<file path="src/rtl/event_reader_pkg.sv">
// Shared definitions for the timestamp-channel readout engine:
// FSM encodings, record header layout and settle timing.
package event_reader_pkg;

    typedef enum logic [2:0] {
        ST_IDLE   = 3'd0,
        ST_HDR    = 3'd1,
        ST_LOAD   = 3'd2,
        ST_SEND   = 3'd3,
        ST_SETTLE = 3'd4
    } state_t;

    localparam int HDR_SYNC      = 7;
    localparam int HDR_OVR       = 6;
    localparam int SETTLE_CYCLES = 2;
    localparam int REC_LEN       = 9;

    function automatic logic [7:0] make_hdr(input logic ovr, input logic [2:0] ch);
        logic [7:0] h;
        h           = '0;
        h[HDR_SYNC] = 1'b1;
        h[HDR_OVR]  = ovr;
        h[2:0]      = ch;
        return h;
    endfunction

endpackage

</file>
<file path="src/rtl/event_reader_rr_pick.sv">
// Combinational round-robin priority encoder: first request at or after
// i_ptr, wrapping modulo NCHAN.
module rr_pick #(
    parameter int NCHAN = 4
) (
    input  logic [NCHAN-1:0] i_req,
    input  logic [2:0]       i_ptr,
    output logic             o_hit,
    output logic [2:0]       o_idx
);

    logic [7:0] w_req;
    logic [3:0] w_pos;

    always_comb begin
        w_req            = '0;
        w_req[NCHAN-1:0] = i_req;
        w_pos            = '0;
        o_hit            = 1'b0;
        o_idx            = '0;
        // walk from the farthest slot back toward i_ptr so the nearest request wins
        for (int i = NCHAN - 1; i >= 0; i--) begin
            w_pos = {1'b0, i_ptr} + 4'(i);
            if (w_pos >= 4'(NCHAN)) begin
                w_pos = w_pos - 4'(NCHAN);
            end
            if (w_req[w_pos[2:0]]) begin
                o_hit = 1'b1;
                o_idx = w_pos[2:0];
            end
        end
    end

endmodule

</file>
<file path="src/rtl/event_reader.sv">
// Round-robin readout of timestamp channels into header+8-byte (or overrun-only)
// records on a valid/ready byte stream; all outputs registered.
module event_reader
    import event_reader_pkg::*;
#(
    parameter int NCHAN = 4
) (
    input  logic               clk,
    input  logic               rstn,
    input  logic [NCHAN-1:0]   attention,
    input  logic [NCHAN-1:0]   overrun,
    input  logic [8*NCHAN-1:0] chdata,
    output logic [2:0]         byteaddr,
    output logic [NCHAN-1:0]   unload,
    output logic [NCHAN-1:0]   clearoverrun,
    output logic [7:0]         tx_data,
    output logic               tx_valid,
    input  logic               tx_ready,
    output logic               busy
);

    state_t           r_state, w_state_nxt;
    logic [2:0]       r_ch, w_ch_nxt;
    logic             r_ovr, w_ovr_nxt;
    logic [2:0]       r_rr_ptr, w_rr_nxt;
    logic [1:0]       r_settle, w_settle_nxt;
    logic [2:0]       r_byteaddr, w_addr_nxt;
    logic [7:0]       r_tx_data, w_data_nxt;
    logic             r_tx_valid, w_valid_nxt;
    logic [NCHAN-1:0] r_unload, w_unload_nxt;
    logic [NCHAN-1:0] r_clrovr, w_clrovr_nxt;
    logic             r_busy;

    logic             w_hit;
    logic [2:0]       w_pick_idx;
    logic [NCHAN-1:0] w_pick_oh;
    logic [NCHAN-1:0] w_ch_oh;
    logic [7:0]       w_byte;
    logic             w_hs;

    rr_pick #(.NCHAN(NCHAN)) u_rr_pick (
        .i_req (attention),
        .i_ptr (r_rr_ptr),
        .o_hit (w_hit),
        .o_idx (w_pick_idx)
    );

    always_comb begin
        w_ch_oh   = '0;
        w_pick_oh = '0;
        w_byte    = '0;
        for (int k = 0; k < NCHAN; k++) begin
            w_ch_oh[k]   = (r_ch == 3'(k));
            w_pick_oh[k] = (w_pick_idx == 3'(k));
            if (r_ch == 3'(k)) begin
                w_byte = chdata[8*k +: 8];
            end
        end
    end

    assign w_hs = r_tx_valid && tx_ready;

    always_comb begin
        w_state_nxt  = r_state;
        w_ch_nxt     = r_ch;
        w_ovr_nxt    = r_ovr;
        w_rr_nxt     = r_rr_ptr;
        w_settle_nxt = r_settle;
        w_addr_nxt   = r_byteaddr;
        w_data_nxt   = r_tx_data;
        w_valid_nxt  = r_tx_valid;
        w_unload_nxt = '0;
        w_clrovr_nxt = '0;
        case (r_state)
            ST_IDLE: begin
                if (w_hit) begin
                    w_ch_nxt    = w_pick_idx;
                    w_ovr_nxt   = |(overrun & w_pick_oh);
                    w_data_nxt  = make_hdr(|(overrun & w_pick_oh), w_pick_idx);
                    w_valid_nxt = 1'b1;
                    w_state_nxt = ST_HDR;
                end
            end
            ST_HDR: begin
                if (w_hs) begin
                    w_valid_nxt = 1'b0;
                    if (r_ovr) begin
                        w_clrovr_nxt = w_ch_oh;
                        w_settle_nxt = '0;
                        w_state_nxt  = ST_SETTLE;
                    end else begin
                        w_addr_nxt  = 3'd7;
                        w_state_nxt = ST_LOAD;
                    end
                end
            end
            ST_LOAD: begin
                w_data_nxt  = w_byte;
                w_valid_nxt = 1'b1;
                w_state_nxt = ST_SEND;
            end
            ST_SEND: begin
                if (w_hs) begin
                    w_valid_nxt = 1'b0;
                    if (r_byteaddr == 3'd0) begin
                        w_unload_nxt = w_ch_oh;
                        w_settle_nxt = '0;
                        w_state_nxt  = ST_SETTLE;
                    end else begin
                        w_addr_nxt  = r_byteaddr - 3'd1;
                        w_state_nxt = ST_LOAD;
                    end
                end
            end
            ST_SETTLE: begin
                // the channels' attention lags a pop/clear, so hold off rescanning
                if (r_settle == 2'(SETTLE_CYCLES - 1)) begin
                    w_rr_nxt    = (r_ch == 3'(NCHAN - 1)) ? 3'd0 : r_ch + 3'd1;
                    w_state_nxt = ST_IDLE;
                end else begin
                    w_settle_nxt = r_settle + 2'd1;
                end
            end
            default: begin
                w_state_nxt = ST_IDLE;
            end
        endcase
    end

    always_ff @(posedge clk or negedge rstn) begin
        if (!rstn) begin
            r_state    <= ST_IDLE;
            r_ch       <= '0;
            r_ovr      <= 1'b0;
            r_rr_ptr   <= '0;
            r_settle   <= '0;
            r_byteaddr <= '0;
            r_tx_data  <= '0;
            r_tx_valid <= 1'b0;
            r_unload   <= '0;
            r_clrovr   <= '0;
            r_busy     <= 1'b0;
        end else begin
            r_state    <= w_state_nxt;
            r_ch       <= w_ch_nxt;
            r_ovr      <= w_ovr_nxt;
            r_rr_ptr   <= w_rr_nxt;
            r_settle   <= w_settle_nxt;
            r_byteaddr <= w_addr_nxt;
            r_tx_data  <= w_data_nxt;
            r_tx_valid <= w_valid_nxt;
            r_unload   <= w_unload_nxt;
            r_clrovr   <= w_clrovr_nxt;
            r_busy     <= (w_state_nxt != ST_IDLE);
        end
    end

    assign byteaddr     = r_byteaddr;
    assign unload       = r_unload;
    assign clearoverrun = r_clrovr;
    assign tx_data      = r_tx_data;
    assign tx_valid     = r_tx_valid;
    assign busy         = r_busy;

endmodule

</file>
<file path="config.mk">
export PLATFORM = asap7
export DESIGN_NAME = event_reader
export DESIGN_NICKNAME = d
export VERILOG_FILES = /design/src/rtl/event_reader_pkg.sv /design/src/rtl/event_reader_rr_pick.sv /design/src/rtl/event_reader.sv
export SDC_FILE = /design/constraint.sdc
export NUM_CORES = 1
export LEC_CHECK = 0
export ABC_AREA = 1
export BUFFER_PORTS_ARGS = -buffer_cell BUFx2_ASAP7_75t_R
export CORE_MARGIN = 0.75
export CORE_UTILIZATION = 59
export CORNER = BC
export CTS_BUF_LIST = BUFx8_ASAP7_75t_R
export CTS_CLUSTER_DIAMETER = 30
export CTS_CLUSTER_SIZE = 28
export DETAILED_ROUTE_END_ITERATION = 12
export PLACE_DENSITY_LB_ADDON = 0.3
export SLEW_MARGIN = 10
export SYNTH_ARGS = -nofsm -noshare
export SYNTH_HDL_FRONTEND = slang
export SYNTH_SLANG_ARGS = --single-unit
</file>
<file path="constraint.sdc">
# times in ps, capacitances in fF
create_clock -name clk -period 420 [get_ports clk]
set_input_delay 42 -clock clk [delete_from_list [all_inputs] [get_ports clk]]
set_output_delay 42 -clock clk [all_outputs]
set_load 2 [all_outputs]
</file>
==> results.sh, run 1 <==
export IMPL_synth_cell_types=30
export IMPL_grt_max_degree=32
export IMPL_clockBufferDepth=2
export IMPL_grt_overflow=0
export IMPL_worstHoldEndpoint="tx_data[7]"
export IMPL_tightestPinTransition_ps=99.9
export IMPL_placed_cells=379
export IMPL_ctsResizeCount=0
export IMPL_ys_seq_elements=31
export IMPL_syn_avg_cell_area_sq_um=0.125
export IMPL_synth_area_sq_um=30.0
export IMPL_grt_use_total=0.101
export IMPL_critical_path_required_ps=442
export IMPL_cts_setup_buffers=0
export IMPL_reg2reg_to="busy"
export IMPL_n_antenna_cell=0
export IMPL_clk_insertion_delay_late_ps=36
export IMPL_drt_iter0_drc=31
export IMPL_place_congestion=0.544
export IMPL_ys_async_sr_fraction=1.00
export IMPL_ir_drop_mv=3.73
export IMPL_power_density_nw_per_um2=15500
export IMPL_outcome="completed"
export IMPL_vias=2338
export IMPL_initial_utilization=0.600
export IMPL_ant_nets=0
export IMPL_hold_viol_final=0
export IMPL_crit_type="flip-flop to flip-flop"
export IMPL_cts_tree="done"
export IMPL_finalCriticalPeriod_ps=285
export IMPL_cp_start_kind="flip-flop"
export IMPL_cts_made_buffers=5
export IMPL_drive_gt1_frac=0.301
export IMPL_drc=0
export IMPL_tns_ps=0
export IMPL_rsz0062_at_grt="false"
export IMPL_p_leak_uw=0.0188
export IMPL_wl_per_cell_microns=1.52
export IMPL_ys_warn_count=1
export IMPL_io_pins=64
export IMPL_drv_cap=0
export IMPL_final_cells=387
export IMPL_dieArea_sq_um=74.5
export IMPL_min_path_type="input pin to flip-flop"
export IMPL_synthFlopType="DFFASRHQNx1"
export IMPL_period_share=0.678
export IMPL_firstDrtPassIters=3
export IMPL_worstHoldPathCells=3
export IMPL_cp_max_fo=11
export IMPL_worst_clock_skew_ps=2.27
export IMPL_num_rows=26
export IMPL_max_slew_margin=0.688
export IMPL_layout_commonest_cell="BUFx2"
export IMPL_min_from="chdata[31]"
export IMPL_cts_htree_levels=2
export IMPL_final_cell_mix="BUFx2 (63), INVx1 (55), DFFASRHQNx1 (31), TIEHIx1 (31), NAND2x1 (24)"
export IMPL_holdWs_ps=20.0
export IMPL_nNetsFinal=377
export IMPL_postSynthCellCount=240
export IMPL_cts_root_buf="BUFx8"
export IMPL_first_global_vias=2167
export IMPL_via_per_inst=6.04
export IMPL_cts_hold_buf=0
export IMPL_finalSetupViolCount=0
export IMPL_yosysSeqAreaShare=0.391
export IMPL_crit_arrival_ps=307
export IMPL_r2r_start="r_rr_ptr[0]"
export IMPL_clkSinkCount=31
export IMPL_synthToLayoutAreaGrowth_pct=26.3
export IMPL_path_clk_slew_ps=11
export IMPL_reg2regPathDepth=11
export IMPL_hpwl_microns=459
export IMPL_r2r_slack_ps=135
export IMPL_grt_pass1_wl_microns=962
export IMPL_timing_fmax_mhz=3510
export IMPL_core_area_sq_um=50.0
export IMPL_portBuffers=63
export IMPL_cp_end_kind="flip-flop"
export IMPL_die_w_microns=8.63
export IMPL_wl_microns=587
export IMPL_slew_viol_final=0
export IMPL_die_y_microns=8.63
[layer usage]
metal  global-route usage  routed length [microns]
M2                  0.222                      212
M3                  0.206                      283
M4                 0.0294                       68
M5                 0.0338                       21
M6                      0                        0
M7                      0                        0
[sequential cells by signal (all words and copies together), names as in the netlist]
name	count
busy	1
byteaddr	3
clearoverrun	4
r_ch	2
r_ovr	1
r_rr_ptr	2
r_settle	2
r_state	3
tx_data	8
tx_valid	1
unload	4
[synth_stat cells, types with 2 or more instances]
| cell | number | area share |
|---|---|---|
| AO221x1 | 4 | 0.019 |
| AND3x1 | 12 | 0.035 |
| INVx1 | 55 | 0.080 |
| AOI221x1 | 2 | 0.014 |
| AOI21x1 | 11 | 0.043 |
| AO21x2 | 4 | 0.014 |
| AO21x1 | 13 | 0.038 |
| AOI22x1 | 2 | 0.0097 |
| NAND2x1 | 24 | 0.070 |
| BUFx2 | 3 | 0.0073 |
| OR3x1 | 2 | 0.0058 |
| AO22x1 | 9 | 0.039 |
| OAI21x1 | 12 | 0.047 |
| OA21x2 | 9 | 0.031 |
| AND2x2 | 12 | 0.035 |
| NOR2x1 | 22 | 0.064 |
| DFFASRHQNx1 | 31 | 0.39 |
[per-stage QoR]
step | power [uW] | cell area (sq um) | utilization | setup slack [ps]
CTS | 591 | 37.9 | 0.758 | 136
global placement | 480 | 36.7 | 0.734 | 144
finish | 590 | 37.9 | 0.758 | 135
detailed placement | 483 | 36.7 | 0.734 | 137
floorplan | 443 | 31.3 | - | 190
global route | 613 | 37.9 | 0.758 | 123
[worst max-delay path by stage]
stage	slack (ps)	end	start
5_1_grt	123	busy	r_rr_ptr[0]
6_report	135	busy	r_rr_ptr[0]
4_1_cts	136	busy	r_rr_ptr[0]
3_5_place_dp	137	r_state[0]	r_rr_ptr[0]
3_3_place_gp	144	busy	r_rr_ptr[0]
2_1_floorplan	190	tx_data[2]	r_rr_ptr[0]
[power breakdown]
| part | leakage (uW) | switching [uW] | internal (uW) | total (uW) |
|---|---|---|---|---|
| clock network | 0.000995 | 42.0 | 66.3 | 108 |
| logic | 0.0144 | 182 | 132 | 315 |
| registers | 0.00338 | 29.1 | 138 | 167 |
| total | 0.0188 | 253 | 336 | 590 |
[kinds of logic after synthesis]
family,synth area share
compound gates,0.257
xor+xnor,0.0112
buf+inv,0.104
flops,0.391
other cells,0.00146
simple gates,0.235
[critical path: stages, from the launching register on]
cell and delay [ps]:
DFFASRHQNx1 77, INVx1 39, NOR2x1 20, NOR2x1 15, NAND2x1 11, NAND3x1 13
OR4x1 19, NAND2x2 15, AND2x4 25, INVx1 13, NOR2x1 12, NAND2x1 9
[final cells by class]
cell class / count / area (sq um)
Clock buffer: 6 / 1.05
Clock inverter: 2 / 0.131
Fill cell: 264 / 12.1
Inverter: 55 / 2.41
Multi-Input combinational cell: 147 / 15.1
Timing Repair Buffer: 63 / 4.59
Tie cell: 31 / 1.36
Tap cell: 52 / 1.52
Sequential cell: 31 / 11.8
Power figures use the tool's default switching activity.
==> run 2: changes to the inputs <==
--- a/config.mk
+++ b/config.mk
@@ -5,10 +5,10 @@
 export SDC_FILE = /design/constraint.sdc
 export NUM_CORES = 1
 export LEC_CHECK = 0
-export ABC_AREA = 1
+export ABC_AREA = 0
 export BUFFER_PORTS_ARGS = -buffer_cell BUFx2_ASAP7_75t_R
 export CORE_MARGIN = 0.75
-export CORE_UTILIZATION = 59
+export CORE_UTILIZATION = 49
 export CORNER = BC
 export CTS_BUF_LIST = BUFx8_ASAP7_75t_R
 export CTS_CLUSTER_DIAMETER = 30
==> constraint.sdc (replaced) <==
# times in ps, capacitances in fF
create_clock -name clk -period 240 [get_ports clk]
set_input_delay 24 -clock clk [delete_from_list [all_inputs] [get_ports clk]]
set_output_delay 24 -clock clk [all_outputs]
set_load 2 [all_outputs]
==> results.sh, run 2 <==
export IMPL_num_rows=27
export IMPL_firstDrtPassIters=3
export IMPL_cp_buffers_inverters=3
export IMPL_yosysSeqAreaShare=0.424
export IMPL_p_sw_uw=380
export IMPL_finalSetupViolCount=0
export IMPL_worst_clock_skew_ps=1.89
export IMPL_outcome="completed"
export IMPL_crit_slowest_cell="DFFASRHQNx1"
export IMPL_ys_top_cells_by_area="DFFASRHQNx1 (42%), INVx1 (7.4%), OA211x2 (7.1%), NAND2x1 (6.0%), AND3x1 (4.7%)"
export IMPL_power_density_nw_per_um2=27600
export IMPL_final_cell_mix="BUFx2 (63), INVx1 (48), DFFASRHQNx1 (31), TIEHIx1 (31), NAND2x1 (19)"
export IMPL_cts_root_buf="BUFx8"
export IMPL_slowest_delay_ps=65
export IMPL_tightestPinTransition_ps=96.3
export IMPL_first_global_vias=2186
export IMPL_ant_nets=0
export IMPL_slew_viol_final=0
export IMPL_ys_async_sr_fraction=1.00
export IMPL_clkSinkCount=31
export IMPL_min_path_type="input pin to async pin"
export IMPL_p_leak_uw=0.0183
export IMPL_reg2regPathDepth=7
export IMPL_yosysTopAreaCellShare=0.424
export IMPL_cts_setup_buffers=0
export IMPL_synthFlopType="DFFASRHQNx1"
export IMPL_n_antenna_cell=0
export IMPL_wl_per_cell_microns=1.45
export IMPL_grt_use_total=0.0897
export IMPL_drv_cap=0
export IMPL_via_per_inst=5.92
export IMPL_wl_microns=538
export IMPL_combPwrFrac=0.492
export IMPL_cts_tree="done"
export IMPL_p_int_uw=615
export IMPL_drc=0
export IMPL_cts_htree_levels=2
export IMPL_clockBufferDepth=2
export IMPL_seq_power_share=0.307
export IMPL_setup_ws_ps=32.3
export IMPL_cts_hold_buf=0
export IMPL_yosysMostFrequentCell="INVx1"
export IMPL_crit_type="flip-flop to flip-flop"
export IMPL_die_w_microns=9.02
export IMPL_path_clk_slew_ps=10
export IMPL_io_pins=64
export IMPL_layout_commonest_cell="BUFx2"
export IMPL_synth_cell_types=30
export IMPL_syn_avg_cell_area_sq_um=0.126
export IMPL_cp_max_fo=9
export IMPL_die_y_microns=9.02
export IMPL_hpwl_microns=434
export IMPL_vias=2190
export IMPL_core_area_sq_um=54.7
export IMPL_portBuffers=63
export IMPL_tns_ps=0
export IMPL_grt_pass1_wl_microns=910
export IMPL_nNetsFinal=358
export IMPL_sw_frac_of_total=0.382
export IMPL_cp_end_kind="flip-flop"
export IMPL_dp_slack_ps=35.8
export IMPL_synth_common_cells="INVx1 (47), DFFASRHQNx1 (31), NAND2x1 (19), OA211x2 (17), AND3x1 (15)"
export IMPL_worstPathCellList="INVx4 > OR3x1 > INVx1 > AND5x1 > NOR2x1 > INVx3 > OR3x2"
export IMPL_cp_top_family="simple AND/OR/NAND/NOR gates"
export IMPL_max_slew_margin=0.699
export IMPL_ctsResizeCount=0
export IMPL_yosysTopAreaCell="DFFASRHQNx1"
export IMPL_drt_iter0_drc=52
export IMPL_rsz0062_at_grt="false"
export IMPL_synth_area_sq_um=27.7
export IMPL_initial_utilization=0.507
export IMPL_place_congestion=0.539
export IMPL_dieArea_sq_um=81.4
export IMPL_clockPowerShare=0.201
export IMPL_largest_reg_flops=8
export IMPL_cp_depth=7
export IMPL_drive_gt1_frac=0.386
export IMPL_clk_insertion_delay_late_ps=36
export IMPL_cts_made_buffers=5
export IMPL_period_share=0.866
export IMPL_ys_warn_count=1
export IMPL_fill_cells=351
export IMPL_grt_overflow=0
export IMPL_finalCriticalPeriod_ps=208
export IMPL_ir_drop_mv=6.49
export IMPL_critical_path_required_ps=263
export IMPL_ys_seq_elements=31
export IMPL_crit_arrival_ps=230
export IMPL_cp_start_kind="flip-flop"
export IMPL_hold_viol_final=0
export IMPL_timing_fmax_mhz=4810
export IMPL_grt_max_degree=32
export IMPL_postSynthCellCount=221
export IMPL_synthToLayoutAreaGrowth_pct=30.0
[run 2: cell count changes after synthesis, moves of 5 or more]
cell,before,now
OA211x2,1,17
NAND2x1,24,19
OR3x1,2,10
AOI21x1,11,3
NOR2x1,22,3
INVx1,55,47
AO22x1,9,0
[run 2: final timing paths]
check	from	endpoint	slack [ps]
min in group clk	chdata[1]	tx_data[1]	15
max in group asynchronous	rstn	r_ch[1]	218
worst min-delay path	rstn	tx_valid	5
worst max-delay path	r_state[2]	busy	32
worst min register to register	tx_data[2]	tx_data[2]	39
worst max register to register	r_state[2]	busy	32
[run 2: layout make-up]
cell class,count,area (sq um),area share
flip-flops and latches,31,11.8,0.326
clock buffers,7,1.22,0.0340
repair buffers,67,5.00,0.139
tie cells,31,1.36,0.0376
clock inverters,1,0.0437,0.00121
inverters,50,2.27,0.0631
multi-input cells,129,12.8,0.356
well taps,54,1.57,0.0437
[run 2: metal layers]
metal / up-vias / wire, microns / share of wire / GRT usage
M7: - / 0 / 0 / 0
M6: 0 / 0 / 0 / 0
M5: 0 / 29 / 0.054 / 0.0361
M4: 45 / 49 / 0.091 / 0.0323
M3: 131 / 263 / 0.49 / 0.182
M2: 1126 / 195 / 0.36 / 0.188
M1: 888 / - / - / -
[run 2: logic make-up after synthesis]
kind of cell / share of synthesized area
and+or+nand+nor: 0.235
buffers and inverters: 0.112
AOI/OAI and AO/OA: 0.222
DFF: 0.424
xor gates and xnor gates: 0.00578
other: 0.00158
[run 2: power groups by stage]
| stage | clock network [uW] | registers [uW] | logic, uW |
|---|---|---|---|
| after floorplan | 0 | 279 | 432 |
| after global placement | 0 | 308 | 485 |
| after detailed placement | 0 | 310 | 488 |
| after CTS | 202 | 306 | 490 |
| after global routing | 210 | 311 | 514 |
| final | 200 | 306 | 489 |
[run 2: per-stage QoR]
step / std cells / hold WS (ps) / total power (uW) / utilization / cell area [sq um]
after detailed placement: 362 / 38.7 / 797 / 0.636 / 34.8
final: 370 / 4.92 / 995 / 0.659 / 36.1
after floorplan: 251 / 7.10 / 711 / - / 29.1
after global placement: 362 / 38.5 / 793 / 0.636 / 34.8
after CTS: 370 / 6.09 / 998 / 0.659 / 36.1
after global routing: 370 / 7.13 / 1030 / 0.659 / 36.1
